$ cat config.mk
export PLATFORM = ihp-sg13g2
export DESIGN_NAME = io_unit
export DESIGN_NICKNAME = d
export VERILOG_FILES = /design/src/rtl/mycpu_pkg.sv /design/src/rtl/io_fifo.sv /design/src/rtl/io_unit.sv
export SDC_FILE = /design/constraint.sdc
export NUM_CORES = 1
export LEC_CHECK = 0
export ABC_AREA = 1
export ABC_CLOCK_PERIOD_IN_PS = 1100
export BUFFER_PORTS_ARGS = -buffer_cell sg13g2_buf_2
export CAP_MARGIN = 20
export CORE_MARGIN = 22
export CORE_UTILIZATION = 45
export DETAILED_ROUTE_END_ITERATION = 10
export GPL_ROUTABILITY_DRIVEN = 0
export PLACE_DENSITY = 0.7
export SKIP_CTS_REPAIR_TIMING = 1
export SLEW_MARGIN = 40
export SYNTH_ARGS = -nofsm -noshare
export SYNTH_HDL_FRONTEND = slang
export SYNTH_SLANG_ARGS = --single-unit
$ cat constraint.sdc
create_clock -name clk -period 1.1 [get_ports clk]
set_input_delay 0.165 -clock clk [delete_from_list [all_inputs] [get_ports clk]]
set_output_delay 0.165 -clock clk [all_outputs]
set_load 0.02 [all_outputs]
$ cat src/rtl/mycpu_pkg.sv
// Shared IO-unit definitions: register map, FIFO sizing and STATUS layout.
package mycpu_pkg;

  // IO register map, decoded from addr_in[1:0].
  typedef enum logic [1:0] {
    IO_DATA = 2'd0,  // TXDATA on write, RXDATA on read
    IO_STAT = 2'd1,  // STATUS on read, ERRCLR on write
    IO_SCR  = 2'd2,  // SCRATCH read/write
    IO_RSV  = 2'd3   // reserved: reads zero, writes ignored
  } io_addr_t;

  localparam int IO_FIFO_DEPTH = 4;
  localparam int IO_DATA_W     = 16;
  localparam int IO_CNT_W      = 3;

  // STATUS bit positions.
  localparam int ST_TX_FULL    = 0;
  localparam int ST_TX_EMPTY   = 1;
  localparam int ST_RX_FULL    = 2;
  localparam int ST_RX_EMPTY   = 3;
  localparam int ST_TX_OVF     = 4;
  localparam int ST_RX_UNF     = 5;
  localparam int ST_TX_CNT_LSB = 6;
  localparam int ST_RX_CNT_LSB = 9;

  // ERRCLR bit positions in the written data word.
  localparam int CLR_TX_OVF = 4;
  localparam int CLR_RX_UNF = 5;

  // Assemble the STATUS word; unused upper bits stay zero.
  function automatic logic [IO_DATA_W-1:0] pack_status(
    input logic                tx_full,
    input logic                tx_empty,
    input logic                rx_full,
    input logic                rx_empty,
    input logic                tx_ovf,
    input logic                rx_unf,
    input logic [IO_CNT_W-1:0] tx_cnt,
    input logic [IO_CNT_W-1:0] rx_cnt
  );
    logic [IO_DATA_W-1:0] s;
    s = '0;
    s[ST_TX_FULL]                    = tx_full;
    s[ST_TX_EMPTY]                   = tx_empty;
    s[ST_RX_FULL]                    = rx_full;
    s[ST_RX_EMPTY]                   = rx_empty;
    s[ST_TX_OVF]                     = tx_ovf;
    s[ST_RX_UNF]                     = rx_unf;
    s[ST_TX_CNT_LSB +: IO_CNT_W]     = tx_cnt;
    s[ST_RX_CNT_LSB +: IO_CNT_W]     = rx_cnt;
    return s;
  endfunction

endpackage

$ cat src/rtl/io_fifo.sv
// First-word-fall-through FIFO with occupancy count.
// A push while full is accepted only when a pop happens on the same edge,
// so a full FIFO can stream one-in/one-out. A pop while empty is ignored.
// rdata reads zero whenever the FIFO is empty.
module io_fifo #(
  parameter int DEPTH = 4,
  parameter int WIDTH = 16,
  parameter int CNT_W = $clog2(DEPTH + 1)
) (
  input  logic             clk,
  input  logic             rst_n,
  input  logic             push,
  input  logic             pop,
  input  logic [WIDTH-1:0] wdata,
  output logic [WIDTH-1:0] rdata,
  output logic             full,
  output logic             empty,
  output logic [CNT_W-1:0] count
);

  localparam int PTR_W = (DEPTH > 1) ? $clog2(DEPTH) : 1;

  logic [WIDTH-1:0] mem [DEPTH];
  logic [PTR_W-1:0] wr_ptr;
  logic [PTR_W-1:0] rd_ptr;
  logic             do_push;
  logic             do_pop;

  assign full    = (count == CNT_W'(DEPTH));
  assign empty   = (count == '0);
  assign do_pop  = pop & ~empty;
  assign do_push = push & (~full | do_pop);
  assign rdata   = empty ? '0 : mem[rd_ptr];

  // Storage, pointers (wrapping at DEPTH) and occupancy count.
  always_ff @(posedge clk or negedge rst_n) begin
    if (!rst_n) begin
      wr_ptr <= '0;
      rd_ptr <= '0;
      count  <= '0;
      for (int i = 0; i < DEPTH; i++) mem[i] <= '0;
    end else begin
      if (do_push) begin
        mem[wr_ptr] <= wdata;
        wr_ptr      <= (wr_ptr == PTR_W'(DEPTH - 1)) ? '0 : wr_ptr + PTR_W'(1);
      end
      if (do_pop) begin
        rd_ptr <= (rd_ptr == PTR_W'(DEPTH - 1)) ? '0 : rd_ptr + PTR_W'(1);
      end
      case ({do_push, do_pop})
        2'b10:   count <= count + CNT_W'(1);
        2'b01:   count <= count - CNT_W'(1);
        default: count <= count;
      endcase
    end
  end

endmodule

$ cat src/rtl/io_unit.sv
// Memory-mapped IO unit: CPU-facing register file with a TX and an RX FIFO.
// Stream handshake (both tx_* and rx_*): a word transfers on the rising clock
// edge where valid and ready are both high; valid does not wait on ready.
module io_unit
  import mycpu_pkg::*;
(
  input  logic                 clk,
  input  logic                 rst_n,
  input  logic                 iom_in,
  input  logic                 wen_in,
  input  logic                 rd_in,
  input  logic [15:0]          addr_in,
  input  logic [IO_DATA_W-1:0] data_in,
  output logic [IO_DATA_W-1:0] io_data_out,
  output logic [IO_DATA_W-1:0] tx_data_out,
  output logic                 tx_valid_out,
  input  logic                 tx_ready_in,
  input  logic [IO_DATA_W-1:0] rx_data_in,
  input  logic                 rx_valid_in,
  output logic                 rx_ready_out
);

  io_addr_t             addr;
  logic                 cpu_wr;
  logic                 cpu_rd;
  logic                 unused_addr_hi;

  logic                 tx_push, tx_pop, tx_full, tx_empty;
  logic [IO_CNT_W-1:0]  tx_count;
  logic                 rx_push, rx_rd, rx_full, rx_empty;
  logic [IO_CNT_W-1:0]  rx_count;
  logic [IO_DATA_W-1:0] rx_head;

  logic                 tx_ovf, rx_unf;
  logic                 tx_ovf_set, rx_unf_set, err_clr;
  logic [IO_DATA_W-1:0] scratch;
  logic [IO_DATA_W-1:0] status;

  assign addr           = io_addr_t'(addr_in[1:0]);
  assign unused_addr_hi = ^addr_in[15:2];
  assign cpu_wr         = iom_in & ~wen_in;
  assign cpu_rd         = iom_in & wen_in & rd_in;

  assign tx_push      = cpu_wr & (addr == IO_DATA);
  assign tx_valid_out = ~tx_empty;
  assign tx_pop       = tx_valid_out & tx_ready_in;

  assign rx_ready_out = ~rx_full;
  assign rx_push      = rx_valid_in & rx_ready_out;
  assign rx_rd        = cpu_rd & (addr == IO_DATA);

  // A write that finds TX full is lost unless the sink frees a slot that edge.
  assign tx_ovf_set = tx_push & tx_full & ~tx_pop;
  assign rx_unf_set = rx_rd & rx_empty;
  assign err_clr    = cpu_wr & (addr == IO_STAT);

  io_fifo #(.DEPTH(IO_FIFO_DEPTH), .WIDTH(IO_DATA_W), .CNT_W(IO_CNT_W)) u_tx_fifo (
    .clk   (clk),
    .rst_n (rst_n),
    .push  (tx_push),
    .pop   (tx_pop),
    .wdata (data_in),
    .rdata (tx_data_out),
    .full  (tx_full),
    .empty (tx_empty),
    .count (tx_count)
  );

  io_fifo #(.DEPTH(IO_FIFO_DEPTH), .WIDTH(IO_DATA_W), .CNT_W(IO_CNT_W)) u_rx_fifo (
    .clk   (clk),
    .rst_n (rst_n),
    .push  (rx_push),
    .pop   (rx_rd),
    .wdata (rx_data_in),
    .rdata (rx_head),
    .full  (rx_full),
    .empty (rx_empty),
    .count (rx_count)
  );

  assign status = pack_status(tx_full, tx_empty, rx_full, rx_empty,
                              tx_ovf, rx_unf, tx_count, rx_count);

  // Sticky error flags (a new error beats a same-cycle clear) and SCRATCH.
  always_ff @(posedge clk or negedge rst_n) begin
    if (!rst_n) begin
      tx_ovf  <= 1'b0;
      rx_unf  <= 1'b0;
      scratch <= '0;
    end else begin
      tx_ovf <= tx_ovf_set | (tx_ovf & ~(err_clr & data_in[CLR_TX_OVF]));
      rx_unf <= rx_unf_set | (rx_unf & ~(err_clr & data_in[CLR_RX_UNF]));
      if (cpu_wr && (addr == IO_SCR)) scratch <= data_in;
    end
  end

  // CPU read mux; zero when no read is active or the target has nothing to return.
  always_comb begin
    io_data_out = '0;
    if (cpu_rd) begin
      case (addr)
        IO_DATA: io_data_out = rx_head;
        IO_STAT: io_data_out = status;
        IO_SCR:  io_data_out = scratch;
        default: io_data_out = '0;
      endcase
    end
  end

endmodule
# [Word-level counts from Yosys, hierarchy flattened]
# Index checks and enable logic that the tools add are counted.
[totals] ff_bits=160 inputBits=55 output_inout_bits=34 wordCells=108
[classes] add_sub_neg=8 magnitude_cmp=6 n_eq_ne=12 muxes=22 n_bitwise=35 n_reduce_logical=8
[ops] op="$mux W16" count=9
[ops] op="$bwmux W64" count=2
[ops] op="$bmux W16 S2" count=2
[ops] op="$demux W16 S2" count=2
[ops] op="$pmux W16 S3" count=1
[ops] op="$and A1 B1 Y1" count=19
[ops] op="$eq A2 B2 Y1 const B" count=7
[ops] op="$ge A3 B3 Y1 const B" count=4
[ops] op="$not A2 Y3" count=4
[ops] op="$pmux W3 S2" count=2
[ops] op="$add A2 B1 Y2 const B" count=4
[ops] op="$mux W2" count=4
[ops] op="$not A1 Y1" count=8
[ops] op="$add A3 B1 Y3 const B" count=2
[ops] op="$eq A2 B1 Y1 const B" count=3
[ops] op="$eq A3 B3 Y1 const B" count=2
[ops] op="$logic_not A3 Y1" count=2
[ops] op="$lt A3 B1 Y1 const B" count=2
[ops] op="$sub A3 B1 Y3 const B" count=2
[ops] op="$or A1 B1 Y1" count=4
[ops] op="$reduce_bool A2 Y1" count=2
[ops] op="$logic_and A1 B1 Y1" count=3
[ops] op="$logic_not A2 Y1" count=1

# [Longest topological paths before layout]
# Gate-level depths: netlist of run 1.
[logic_depth] word_depth=8 depth_mapped=10 depth_no_buf=9

# [Hierarchy]
# From an unflattened synthesis of run 1, not the netlist that was laid out.
[hier_totals] hier_cells=976 area_unflattened_um2=15736.3
[by_module_without_submodules] mod="io_fifo (u_rx_fifo)" n_inst=1 cells_per_inst=396 area_each_um2=6778.6 seq_area_each_um2=3478.2
[by_module_without_submodules] mod="io_fifo (u_tx_fifo)" n_inst=1 cells_per_inst=396 area_each_um2=6776.8 seq_area_each_um2=3478.2
[by_module_without_submodules] mod="io_unit" n_inst=1 cells_per_inst=184 area_each_um2=2180.9 seq_area_each_um2=881.8

# [Worst setup path before layout of run 1]
# No wires, ideal clock.
[synth_path] path_kind="reg-to-reg" start="register u_rx_fifo.count[0]" end="register u_rx_fifo.mem[10] (netlist bit)" setup_time_ns=0.127 arrival_time_ns=0.936 required_time_ns=0.973 slack_ns=0.037 path_stages_with_launch=10 n_path_buf=2 synth_period_minus_slack_ns=1.063 cell_sequence="dfrbpq_1 nor2_2 nand2_1 nand2_2 inv_2 nand3_1 buf_4 buf_4 nand2_1 o21ai_1"
[synth_between] word_cells_on_any_way=8 classes_between="1 x eq/ne; 6 x bitwise; 1 x reduce/logical"
[synth_rtl] element="from (decl)" line="io_fifo.sv:18" rtl="output logic [CNT_W-1:0] count"
[synth_rtl] element="from (signal assigned)" line="io_fifo.sv:51" rtl="2'b10: count <= count + CNT_W'(1);"
[synth_rtl] element="from (signal assigned)" line="io_fifo.sv:52" rtl="2'b01: count <= count - CNT_W'(1);"
[synth_rtl] element="from (signal assigned)" line="io_fifo.sv:53" rtl="default: count <= count;"
[synth_rtl] element="$eq A3 B3 Y1 *" line="io_fifo.sv:29" rtl="assign full = (count == CNT_W'(DEPTH));"
[synth_rtl] element="$not A1 Y1 *" line="io_unit.sv:48" rtl="assign rx_ready_out = ~rx_full;"
[synth_rtl] element="net rx_ready_out" line="io_unit.sv:20" rtl="output logic rx_ready_out"
[synth_rtl] element="$and A1 B1 Y1 / $or A1 B1 Y1 (equally long branches)" line="io_unit.sv:49, io_fifo.sv:32"
[synth_rtl] element="$and A1 B1 Y1 *" line="io_fifo.sv:32" rtl="assign do_push = push & (~full | do_pop);"
[synth_rtl] element="to (signal, indexed assignment)" line="io_fifo.sv:44" rtl="mem[wr_ptr] <= wdata;"
[synth_rtl] element="to (decl)" line="io_fifo.sv:23" rtl="logic [WIDTH-1:0] mem [DEPTH];"
# Mark *: on every way through the listed nets, which the timed path passes. The rest lies on a longest branch.
# A chain may end at the register's enable or synchronous reset.

# [Worst setup path in the final report of run 1]
[layout_path] start="register u_rx_fifo.rd_ptr[0]" end="output io_data_out[9]"
[layout_between] elab_chain_cells=7
[layout_rtl] element="from (decl)" line="io_fifo.sv:25" rtl="logic [PTR_W-1:0] rd_ptr;"
[layout_rtl] element="from (signal assigned)" line="io_fifo.sv:48" rtl="rd_ptr <= (rd_ptr == PTR_W'(DEPTH - 1)) ? '0 : rd_ptr + PTR_W'(1);"
[layout_rtl] element="$not A2 Y3 (not written as such)" line="io_fifo.sv:33" rtl="assign rdata = empty ? '0 : mem[rd_ptr];"
[layout_rtl] element="$bmux W16 S2" line="io_fifo.sv:33"
[layout_rtl] element="$mux W16 (not written as such) (2 in series)" line="io_fifo.sv:33"
[layout_rtl] element="$mux W16" line="io_fifo.sv:33"
[layout_rtl] element="$pmux W16 S3" line="io_unit.sv:101" rtl="case (addr)"
[layout_rtl] element="$mux W16" line="io_unit.sv:100" rtl="if (cpu_rd) begin"
[layout_rtl] element="to (decl)" line="io_unit.sv:14" rtl="output logic [IO_DATA_W-1:0] io_data_out,"
# Every way passes these cells. The select of a mux whose other input is x is not followed.

==> summary.txt, run 1 <==
Synth
  – Gate Count Post-Synth: 901
  – Sequential area share after synthesis: 55.2%
  – Distinct cells, synth: 23
  – Syn Area/Cell: 15.7 um2
  – Synthesized area: 0.0142 mm2
  – Synthesized flop and latch total: 160
  – Synth warn: 1
  – Post-Syn Nets: 956

Global routing
  – Largest net degree at the start of global routing: 17
  – Vias in the first global route: 6,994
  – Total GRT Usage: 7.92%
  – Initial antenna violation count: 0
  – Global-route wire length before repair: 44,800 um
  – Global route total overflow: 0

Clock network
  – Longest Clk Path Bufs: 3
  – CTS H-tree lvls: 5
  – Clk root buf: buf_8
  – Worst-path clk slew: 0.02 ns
  – CTS sink count: 160
  – CTS tree: built
  – Worst-Skew Late Latency: 0.37 ns
  – Num CTS Buffers: 49

Place
  – Pre-CTS setup slack: -0.165 ns
  – Hpwl dp: 21,600 um
  – Port Buffers: 74

Drt
  – Metal3 wire len: 13,300 um
  – Max Used Layer: Metal4
  – DRT Metal2 WL: 16,200 um
  – Drt wl/cell: 26.4 um
  – Number of remaining DRC errors: 0
  – Via/cell ratio: 6.05
  – Initial drt markers: 377
  – Metal4 Wirelength: 785 um
  – Via Count: 6,924
  – Routed wire length: 30,200 um
  – Drt first pass iters: 4
  – Routed Antenna Nets: 0

Die
  – Starting density of the core: 46.1%
  – Core area: 0.0308 mm2
  – DIE WIDTH: 222 um
  – # rows: 46
  – Die Area: 0.0491 mm2
  – Die H: 222 um
  – Top Ports: 89
  – Tap cells: 0

Pwr
  – Design Power: 27,200 uW
  – Worst vdd ir: 0.0326 V
  – Leak pwr: 0.912 uW
  – Pwr/cell area: 1420 mW/mm2

Timing
  – Setup Skew: 0.00437 ns
  – Relative slew slack: 91.0%
  – Max-fanout violation count: 1
  – Setup WS post-layout: -0.421 ns
  – Measured slew at the worst slew-check pin: 0.225 ns
  – Fmax: 657 MHz
  – Unrepaired setup endpoints after global routing: yes
  – Fin crit share: 138%
  – Setup Viol. Count Final: 41
  – Final Hold Fails: 0
  – Tmin final: 1.52 ns
  – Count of pins over their slew limit: 0

Worst setup path
  – Kind of critical path: reg2out
  – Crit path max fanout: 8
  – Crit start category: flop
  – Endpoint type of the worst setup path: output pin
  – CP Data Required Time: 0.94 ns
  – Worst Setup SP: u_rx_fifo.rd_ptr[0]
  – CP arrival: 1.36 ns
  – RR Startpoint: u_rx_fifo.count[1]

Cells and area
  – Layout area overhead: 35.0%
  – Post-route core utilization: 62.2%
  – Ant diodes: 0
  – Layout cell share with drive strength beyond 1: 27.1%
  – Nets: 1,202
  – Commonest cells after routing, fill and taps aside: o21ai_1 (215), nand2_1 (156), dfrbpq_1 (154), buf_8 (103), inv_1 (97)
  – Most common cell after layout, fill and taps aside: o21ai_1

Status
  – Violated checks: fanout limit, setup timing
  – Outcome: finished, violations left

Min path
  – Min-Delay Path Class: in2reg
  – Hold Crit Start: rx_data_in[8]

Run
  – Max-cap viol count: 0
==> worst max-delay path, stage by stage (launching register included) <==
cell	delay [ns]
dfrbpq_2	0.20
buf_8	0.09
buf_16	0.08
buf_16	0.07
o21ai_1	0.09
a21oi_1	0.07
o21ai_1	0.17
a21oi_2	0.12
buf_8	0.10
==> where the power goes <==
part | switching [uW] | internal (uW)
clock | 1950 | 4310
sequential | 880 | 11200
combinational | 4180 | 4660
total | 7000 | 20200
==> layer usage <==
metal / global-route usage (%) / up-vias
Metal5: 0 / -
Metal4: 0 / 0
Metal3: 13.0 / 130
Metal2: 19.4 / 3212
Metal1: - / 3582
==> metrics by stage <==
step,hold WS (ns),area [um2],TNS [ns],std cells
2_1_floorplan,0.260,14200,0,901
3_3_place_gp,0.272,15900,-0.486,1066
3_5_place_dp,0.277,15900,-1.83,1067
4_1_cts,-0.00552,17400,-14.62,1116
5_1_grt,0.0192,19200,-14.62,1145
6_report,0.0324,19200,-9.62,1145
==> cell type report <==
class | count | area (um2)
Clock buffer | 49 | 1500
Fill cell | 1512 | 11600
Inverter | 106 | 633
Multi-Input combinational cell | 573 | 5200
Sequential cell | 160 | 7850
Timing Repair Buffer | 257 | 3960
==> cells by family after synthesis <==
kind of cell    Yosys count  synth area share, %
compound gates          307                 19.8
xor+xnor                 10                 1.02
buf+inv                 168                 9.64
flops                   160                 55.2
simple gates            256                 14.3
==> synth_stat cells <==
library cell	number	area share, %
buf_4	18	1.8
nor3_2	1	0.12
o21ai_1	215	14
buf_8	12	2.0
buf_1	25	1.3
xor2_1	1	0.10
nor2b_1	4	0.26
inv_2	1	0.051
buf_2	7	0.45
nor2_1	7	0.36
nand2_1	168	8.6
nor2b_2	2	0.18
nand3_1	32	2.0
dfrbpq_1	160	55
a21oi_1	81	5.2
nor2_2	4	0.31
inv_1	105	4.0
a22oi_1	10	0.76
nand2_2	2	0.15
xnor2_1	9	0.92
a21o_1	1	0.090
and2_1	1	0.064
nand2b_1	35	2.2
==> state kept, by name (all words and copies together), names as in the netlist <==
signal / cells
u_rx_fifo.mem: 64
u_tx_fifo.mem: 64
scratch: 16
u_rx_fifo.count: 3
u_tx_fifo.count: 3
u_rx_fifo.rd_ptr: 2
u_rx_fifo.wr_ptr: 2
u_tx_fifo.rd_ptr: 2
u_tx_fifo.wr_ptr: 2
rx_unf: 1
tx_ovf: 1
==> final timing paths <==
check | endpoint | slack [ns] | depth (start not counted)
min in group asynchronous | u_rx_fifo.mem[8] | 0.05 | 1
worst max register to register | u_rx_fifo.mem[33] | -0.02 | 10
max in group asynchronous | u_rx_fifo.mem[36] | 0.66 | 3
worst max-delay path | io_data_out[9] | -0.42 | 8
worst min register to register | u_tx_fifo.mem[19] | 0.29 | 2
worst min-delay path | u_rx_fifo.mem[56] | 0.03 | 3
Power figures use the tool's default switching activity.
==> run 2: changes to the inputs <==
Settings changed: CTS_CLUSTER_DIAMETER set to 80, SETUP_SLACK_MARGIN set to 0.15.
==> summary.txt, run 2 (synthesized netlist as in run 1, its figures left out) <==
Global routing
  – Largest net degree at the start of global routing: 17 (unchanged)
  – Total GRT Usage: 8.03% (was 7.92%)
  – Vias in the first global route: 6,913 (was 6,994)
  – Initial antenna violation count: 0 (unchanged)
  – Global-route wire length before repair: 45,400 um (was 44,800 um)
  – Global route total overflow: 0 (unchanged)

Cells and area
  – Final non-filler cell total: 1,161 (was 1,145)
  – Post-route core utilization: 65.9% (was 62.2%)
  – Fillers: 1,359 (was 1,512)
  – Ant diodes: 0 (unchanged)
  – Multi-input gate area: 0.00550 mm2 (was 0.00520 mm2)
  – Layout cell share with drive strength beyond 1: 35.3% (was 27.1%)
  – Most common cell after layout, fill and taps aside: o21ai_1 (unchanged)
  – Largest registers: u_rx_fifo.mem: 64 flops, u_tx_fifo.mem: 64 flops, scratch: 16 flops (unchanged)
  – Final Cell Area: 0.0203 mm2 (was 0.0192 mm2)
  – Layout area overhead: 43.0% (was 35.0%)
  – Sequential cell area: 0.00785 mm2 (about the same)
  – Commonest cells after routing, fill and taps aside: o21ai_1 (215), dfrbpq_1 (153), buf_8 (107), inv_1 (95), buf_2 (88) (was o21ai_1 (215), nand2_1 (156), dfrbpq_1 (154), buf_8 (103), inv_1 (97))
  – Nets: 1,217 (was 1,202)

Timing
  – Max-fanout violation count: 1 (unchanged)
  – Setup WS post-layout: -0.467 ns (was -0.421 ns)
  – Setup Skew: 0.00587 ns (was 0.00437 ns)
  – Measured slew at the worst slew-check pin: 0.299 ns (was 0.225 ns)
  – Setup TNS: -12.21 ns (was -9.62 ns)
  – Fmax: 638 MHz (was 657 MHz)
  – Setup Viol. Count Final: 91 (was 41)
  – Tmin final: 1.57 ns (was 1.52 ns)
  – Relative slew slack: 88.1% (was 91.0%)
  – Final Hold Fails: 0 (unchanged)
  – Unrepaired setup endpoints after global routing: yes (unchanged)
  – Count of pins over their slew limit: 0 (unchanged)
  – Fin crit share: 142% (was 138%)

Place
  – Placed Instances: 1,073 (was 1,067)
  – Placed cell areas: 0.0161 mm2 (was 0.0159 mm2)
  – Hpwl dp: 22,000 um (was 21,600 um)
  – Port Buffers: 74 (unchanged)

Die
  – Die Area: 0.0491 mm2 (unchanged)
  – Top Ports: 89 (unchanged)
  – DIE WIDTH: 222 um (unchanged)
  – Core area: 0.0308 mm2 (unchanged)
  – Tap cells: 0 (unchanged)
  – # rows: 46 (unchanged)
  – Die H: 222 um (unchanged)
  – Starting density of the core: 46.1% (unchanged)

Clock network
  – CTS sink count: 160 (unchanged)
  – CTS H-tree lvls: 5 (unchanged)
  – CTS tree: built (unchanged)
  – Num CTS Buffers: 49 (unchanged)
  – Worst-Skew Late Latency: 0.37 ns (about the same)
  – Longest Clk Path Bufs: 3 (unchanged)
  – Clk root buf: buf_8 (unchanged)
  – Worst-path clk slew: 0.03 ns (was 0.02 ns)

Drt
  – Metal3 wire len: 13,900 um (was 13,300 um)
  – Metal4 Wirelength: 1320 um (was 785 um)
  – Via Count: 7,153 (was 6,924)
  – Drt first pass iters: 5 (was 4)
  – Number of remaining DRC errors: 0 (unchanged)
  – Routed Antenna Nets: 0 (unchanged)
  – Via/cell ratio: 6.16 (was 6.05)
  – Drt wl/cell: 28.0 um (was 26.4 um)
  – Routed wire length: 32,500 um (was 30,200 um)
  – DRT Metal2 WL: 17,300 um (was 16,200 um)
  – Initial drt markers: 444 (was 377)

Status
  – Outcome: finished, violations left (unchanged)
  – Violated checks: fanout limit, setup timing (unchanged)

Run
  – Max-cap viol count: 0 (unchanged)

Pwr
  – Pwr/cell area: 1390 mW/mm2 (was 1420 mW/mm2)
  – Leak pwr: 0.882 uW (was 0.912 uW)
  – Design Power: 28,100 uW (was 27,200 uW)
  – Worst vdd ir: 0.0255 V (was 0.0326 V)

Worst setup path
  – Worst R2R Setup Slack: -0.08 ns (was -0.02 ns)
  – Crit start category: flop (unchanged)
  – CP Data Required Time: 0.94 ns (about the same)
  – Endpoint type of the worst setup path: output pin (unchanged)
  – R2R depth: 9 (was 10)
  – Crit path max fanout: 8 (unchanged)
  – CP arrival: 1.40 ns (was 1.36 ns)
  – Kind of critical path: reg2out (unchanged)

Min path
  – Hold Path Stages: 4 (was 3)
  – Min-Delay Path Class: in2reg (unchanged)
-- run 2: changes by cell type in the layout (fill, tap and decap cells not counted), moves of 2 or more --
| cell | delta |
|---|---|
| a21oi_2 | +5 |
| buf_4 | -8 |
| a21oi_1 | -5 |
| nand2_1 | -73 |
| inv_4 | -2 |
| inv_1 | -2 |
| nand2_2 | +73 |
| buf_2 | +4 |
| buf_16 | +19 |
| buf_8 | +4 |
| buf_1 | -3 |
| inv_2 | +4 |
-- run 2: final cells by class --
cell class	instances	share of cell area, %
Sequential cell	160	38.7
Timing Repair Buffer	272	23.7
Multi-Input combinational cell	573	27.1
Inverter	106	3.10
Clock buffer	50	7.45
-- run 2: worst max-delay path, stage by stage, from the launching register on --
cell and delay [ns]:
dfrbpq_2 0.24, buf_8 0.11, o21ai_1 0.10, a21oi_1 0.07, o21ai_1 0.25, a21oi_2 0.12
buf_2 0.13
-- run 2: path summary, 6_finish.rpt --
kind                                        to                 from
setup reg to reg             u_tx_fifo.mem[28]   u_tx_fifo.count[0]
max in group asynchronous    u_rx_fifo.mem[37]                rst_n
min in group asynchronous  u_rx_fifo.rd_ptr[0]                rst_n
hold reg to reg              u_tx_fifo.mem[41]    u_tx_fifo.mem[41]
hold / removal                          tx_ovf          tx_ready_in
setup / recovery                io_data_out[3]  u_rx_fifo.rd_ptr[0]
-- run 2: metal layers --
layer / share of wire, % / global-route usage [%]
Metal2: 53 / 19.7
Metal3: 43 / 13.1
Metal4: 4.1 / 0
Metal5: 0.040 / 0
-- run 2: metrics by stage --
stage | hold slack [ns] | setup WS (ns)
finish | 0.0243 | -0.467
global route | 0.00383 | -0.523
CTS | 0.0110 | -0.498
detailed placement | 0.277 | -0.102
global placement | 0.274 | -0.108
floorplan | 0.260 | 0.121
-- run 2: power by group --
part | total [uW] | internal [uW] | switching, uW
clock network | 6280 | 4320 | 1960
registers | 12200 | 11200 | 1020
logic | 9620 | 5190 | 4430
total | 28100 | 20700 | 7410
==> run 3: changes to the inputs <==
Settings changed: SETUP_SLACK_MARGIN 0.15 to 0.05.
==> summary.txt, run 3 (synthesized netlist as in run 1, its figures left out) <==
Worst setup path
  – Endpoint type of the worst setup path: output pin (unchanged)
  – CP arrival: 1.28 ns (was 1.40 ns)
  – Crit path max fanout: 8 (unchanged)
  – Slowest stage delay, CP: 0.21 ns (was 0.25 ns)
  – CP top delay family: compound AO/OA/AOI/OAI gates (unchanged)
  – Kind of critical path: reg2out (unchanged)
  – CP Data Required Time: 0.94 ns (about the same)
  – Crit start category: flop (unchanged)
  – Crit path cell chain: buf_8, buf_8, o21ai_1, a21oi_1, o21ai_1, o21ai_1, buf_2 (was buf_8, o21ai_1, a21oi_1, o21ai_1, a21oi_2, buf_2)
  – Most used cell, CP: o21ai_1 (unchanged)
  – Worst Path Buf+Inv: 3 (was 2)
  – CP max-delay cell: dfrbpq_2 (was o21ai_1)

Place
  – Port Buffers: 74 (unchanged)
  – Hpwl dp: 21,700 um (was 22,000 um)

Timing
  – Relative slew slack: 90.8% (was 88.1%)
  – Tmin final: 1.45 ns (was 1.57 ns)
  – Fin crit share: 131% (was 142%)
  – Setup Viol. Count Final: 67 (was 91)
  – Setup WS post-layout: -0.346 ns (was -0.467 ns)
  – Max-fanout violation count: 1 (unchanged)
  – Measured slew at the worst slew-check pin: 0.230 ns (was 0.299 ns)
  – Fmax: 692 MHz (was 638 MHz)
  – Unrepaired setup endpoints after global routing: yes (unchanged)
  – Setup Skew: 0.00691 ns (was 0.00587 ns)
  – Count of pins over their slew limit: 0 (unchanged)
  – Hold Slack: 0.0284 ns (was 0.0243 ns)
  – Final Hold Fails: 0 (unchanged)

Clock network
  – CTS H-tree lvls: 5 (unchanged)
  – Clk root buf: buf_8 (unchanged)
  – Worst-path clk slew: 0.03 ns (about the same)
  – CTS sink count: 160 (unchanged)
  – Num CTS Buffers: 49 (unchanged)
  – Worst-Skew Late Latency: 0.37 ns (about the same)
  – CTS tree: built (unchanged)
  – Longest Clk Path Bufs: 3 (unchanged)

Drt
  – Initial drt markers: 420 (was 444)
  – Metal3 wire len: 13,700 um (was 13,900 um)
  – Routed Antenna Nets: 0 (unchanged)
  – Routed wire length: 31,300 um (was 32,500 um)
  – Drt first pass iters: 4 (was 5)
  – DRT Metal2 WL: 16,500 um (was 17,300 um)
  – Metal4 Wirelength: 1120 um (was 1320 um)
  – Drt wl/cell: 27.1 um (was 28.0 um)
  – Via/cell ratio: 6.12 (was 6.16)
  – Number of remaining DRC errors: 0 (unchanged)
  – Via Count: 7,063 (was 7,153)

Pwr
  – Worst vdd ir: 0.0248 V (was 0.0255 V)
  – Pwr/cell area: 1380 mW/mm2 (was 1390 mW/mm2)
  – Design Power: 27,500 uW (was 28,100 uW)
  – Leak pwr: 0.895 uW (was 0.882 uW)

Global routing
  – Largest net degree at the start of global routing: 17 (unchanged)
  – Initial antenna violation count: 0 (unchanged)
  – Vias in the first global route: 6,945 (was 6,913)
  – Global route total overflow: 0 (unchanged)
  – Total GRT Usage: 7.84% (was 8.03%)
  – Global-route wire length before repair: 44,200 um (was 45,400 um)

Die
  – Starting density of the core: 46.1% (unchanged)
  – Core area: 0.0308 mm2 (unchanged)
  – DIE WIDTH: 222 um (unchanged)
  – Top Ports: 89 (unchanged)
  – Die H: 222 um (unchanged)
  – Tap cells: 0 (unchanged)
  – Die Area: 0.0491 mm2 (unchanged)
  – # rows: 46 (unchanged)

Cells and area
  – Commonest cells after routing, fill and taps aside: o21ai_1 (215), dfrbpq_1 (155), nand2_1 (122), inv_1 (99), buf_8 (96) (was o21ai_1 (215), dfrbpq_1 (153), buf_8 (107), inv_1 (95), buf_2 (88))
  – Layout cell share with drive strength beyond 1: 29.4% (was 35.3%)
  – Largest registers: u_rx_fifo.mem: 64 flops, u_tx_fifo.mem: 64 flops, scratch: 16 flops (unchanged)
  – Most common cell after layout, fill and taps aside: o21ai_1 (unchanged)
  – Nets: 1,212 (was 1,217)
  – Ant diodes: 0 (unchanged)
  – Layout area overhead: 40.3% (was 43.0%)

Min path
  – Min-Delay Path Class: in2reg (unchanged)

Run
  – Max-cap viol count: 0 (unchanged)

Status
  – Violated checks: fanout limit, setup timing (unchanged)
  – Outcome: finished, violations left (unchanged)
[run 3: cell count changes in the layout (fill, tap and decap cells not counted), sizes merged]
cell,delta
buf,-6
[run 3: worst paths after layout]
| kind | from | cells past startpoint | to | slack [ns] |
|---|---|---|---|---|
| setup / recovery | u_rx_fifo.rd_ptr[1] | 7 | io_data_out[14] | -0.35 |
| hold / removal | rx_data_in[6] | 3 | u_rx_fifo.mem[22] | 0.03 |
| setup reg to reg | u_tx_fifo.count[0] | 10 | u_tx_fifo.mem[39] | -0.09 |
| hold reg to reg | u_tx_fifo.mem[41] | 2 | u_tx_fifo.mem[41] | 0.28 |
| max in group asynchronous | rst_n | 4 | scratch[13] | 0.46 |
| min in group asynchronous | rst_n | 1 | u_tx_fifo.mem[58] | 0.08 |
[run 3: report_power, final]
group	internal (uW)	switching (uW)	total, uW
registers	11200	947	12200
logic	4860	4220	9080
clock network	4310	1950	6260
total	20400	7120	27500
[run 3: cell type report]
| cell class | instances | area, um2 |
|---|---|---|
| inverters | 106 | 626 |
| multi-input cells | 573 | 5300 |
| clock buffers | 49 | 1500 |
| repair buffers | 267 | 4620 |
| flip-flops and latches | 160 | 7850 |
| fillers | 1391 | 10900 |
[run 3: worst reg2reg max path: stages, from the launching register on]
cell	delay [ns]
dfrbpq_2	0.19
inv_4	0.03
nand2_2	0.05
buf_2	0.08
nor3_2	0.04
nor2_2	0.11
nand3_1	0.18
buf_1	0.12
buf_8	0.09
buf_16	0.08
o21ai_1	0.08
[run 3: metal layers]
layer   global-route usage [%]  share of wire, %  vias up
Metal5                       0            0.0096        -
Metal4                   0.127               3.6        2
Metal3                    13.2                44      187
Metal2                    18.7                53     3261
Metal1                       -                 -     3613
[run 3: stage by stage]
step | worst slack, ns | cells | util, % | TNS [ns] | cell area, um2
after floorplan | 0.0946 | 901 | - | 0 | 14200
after global placement | -0.0306 | 1073 | 51.1 | -0.200 | 15700
after detailed placement | -0.0475 | 1074 | 51.1 | -0.903 | 15800
after CTS | -0.418 | 1123 | 56.0 | -12.23 | 17300
after global routing | -0.427 | 1155 | 64.6 | -17.09 | 19900
final | -0.346 | 1155 | 64.6 | -9.10 | 19900
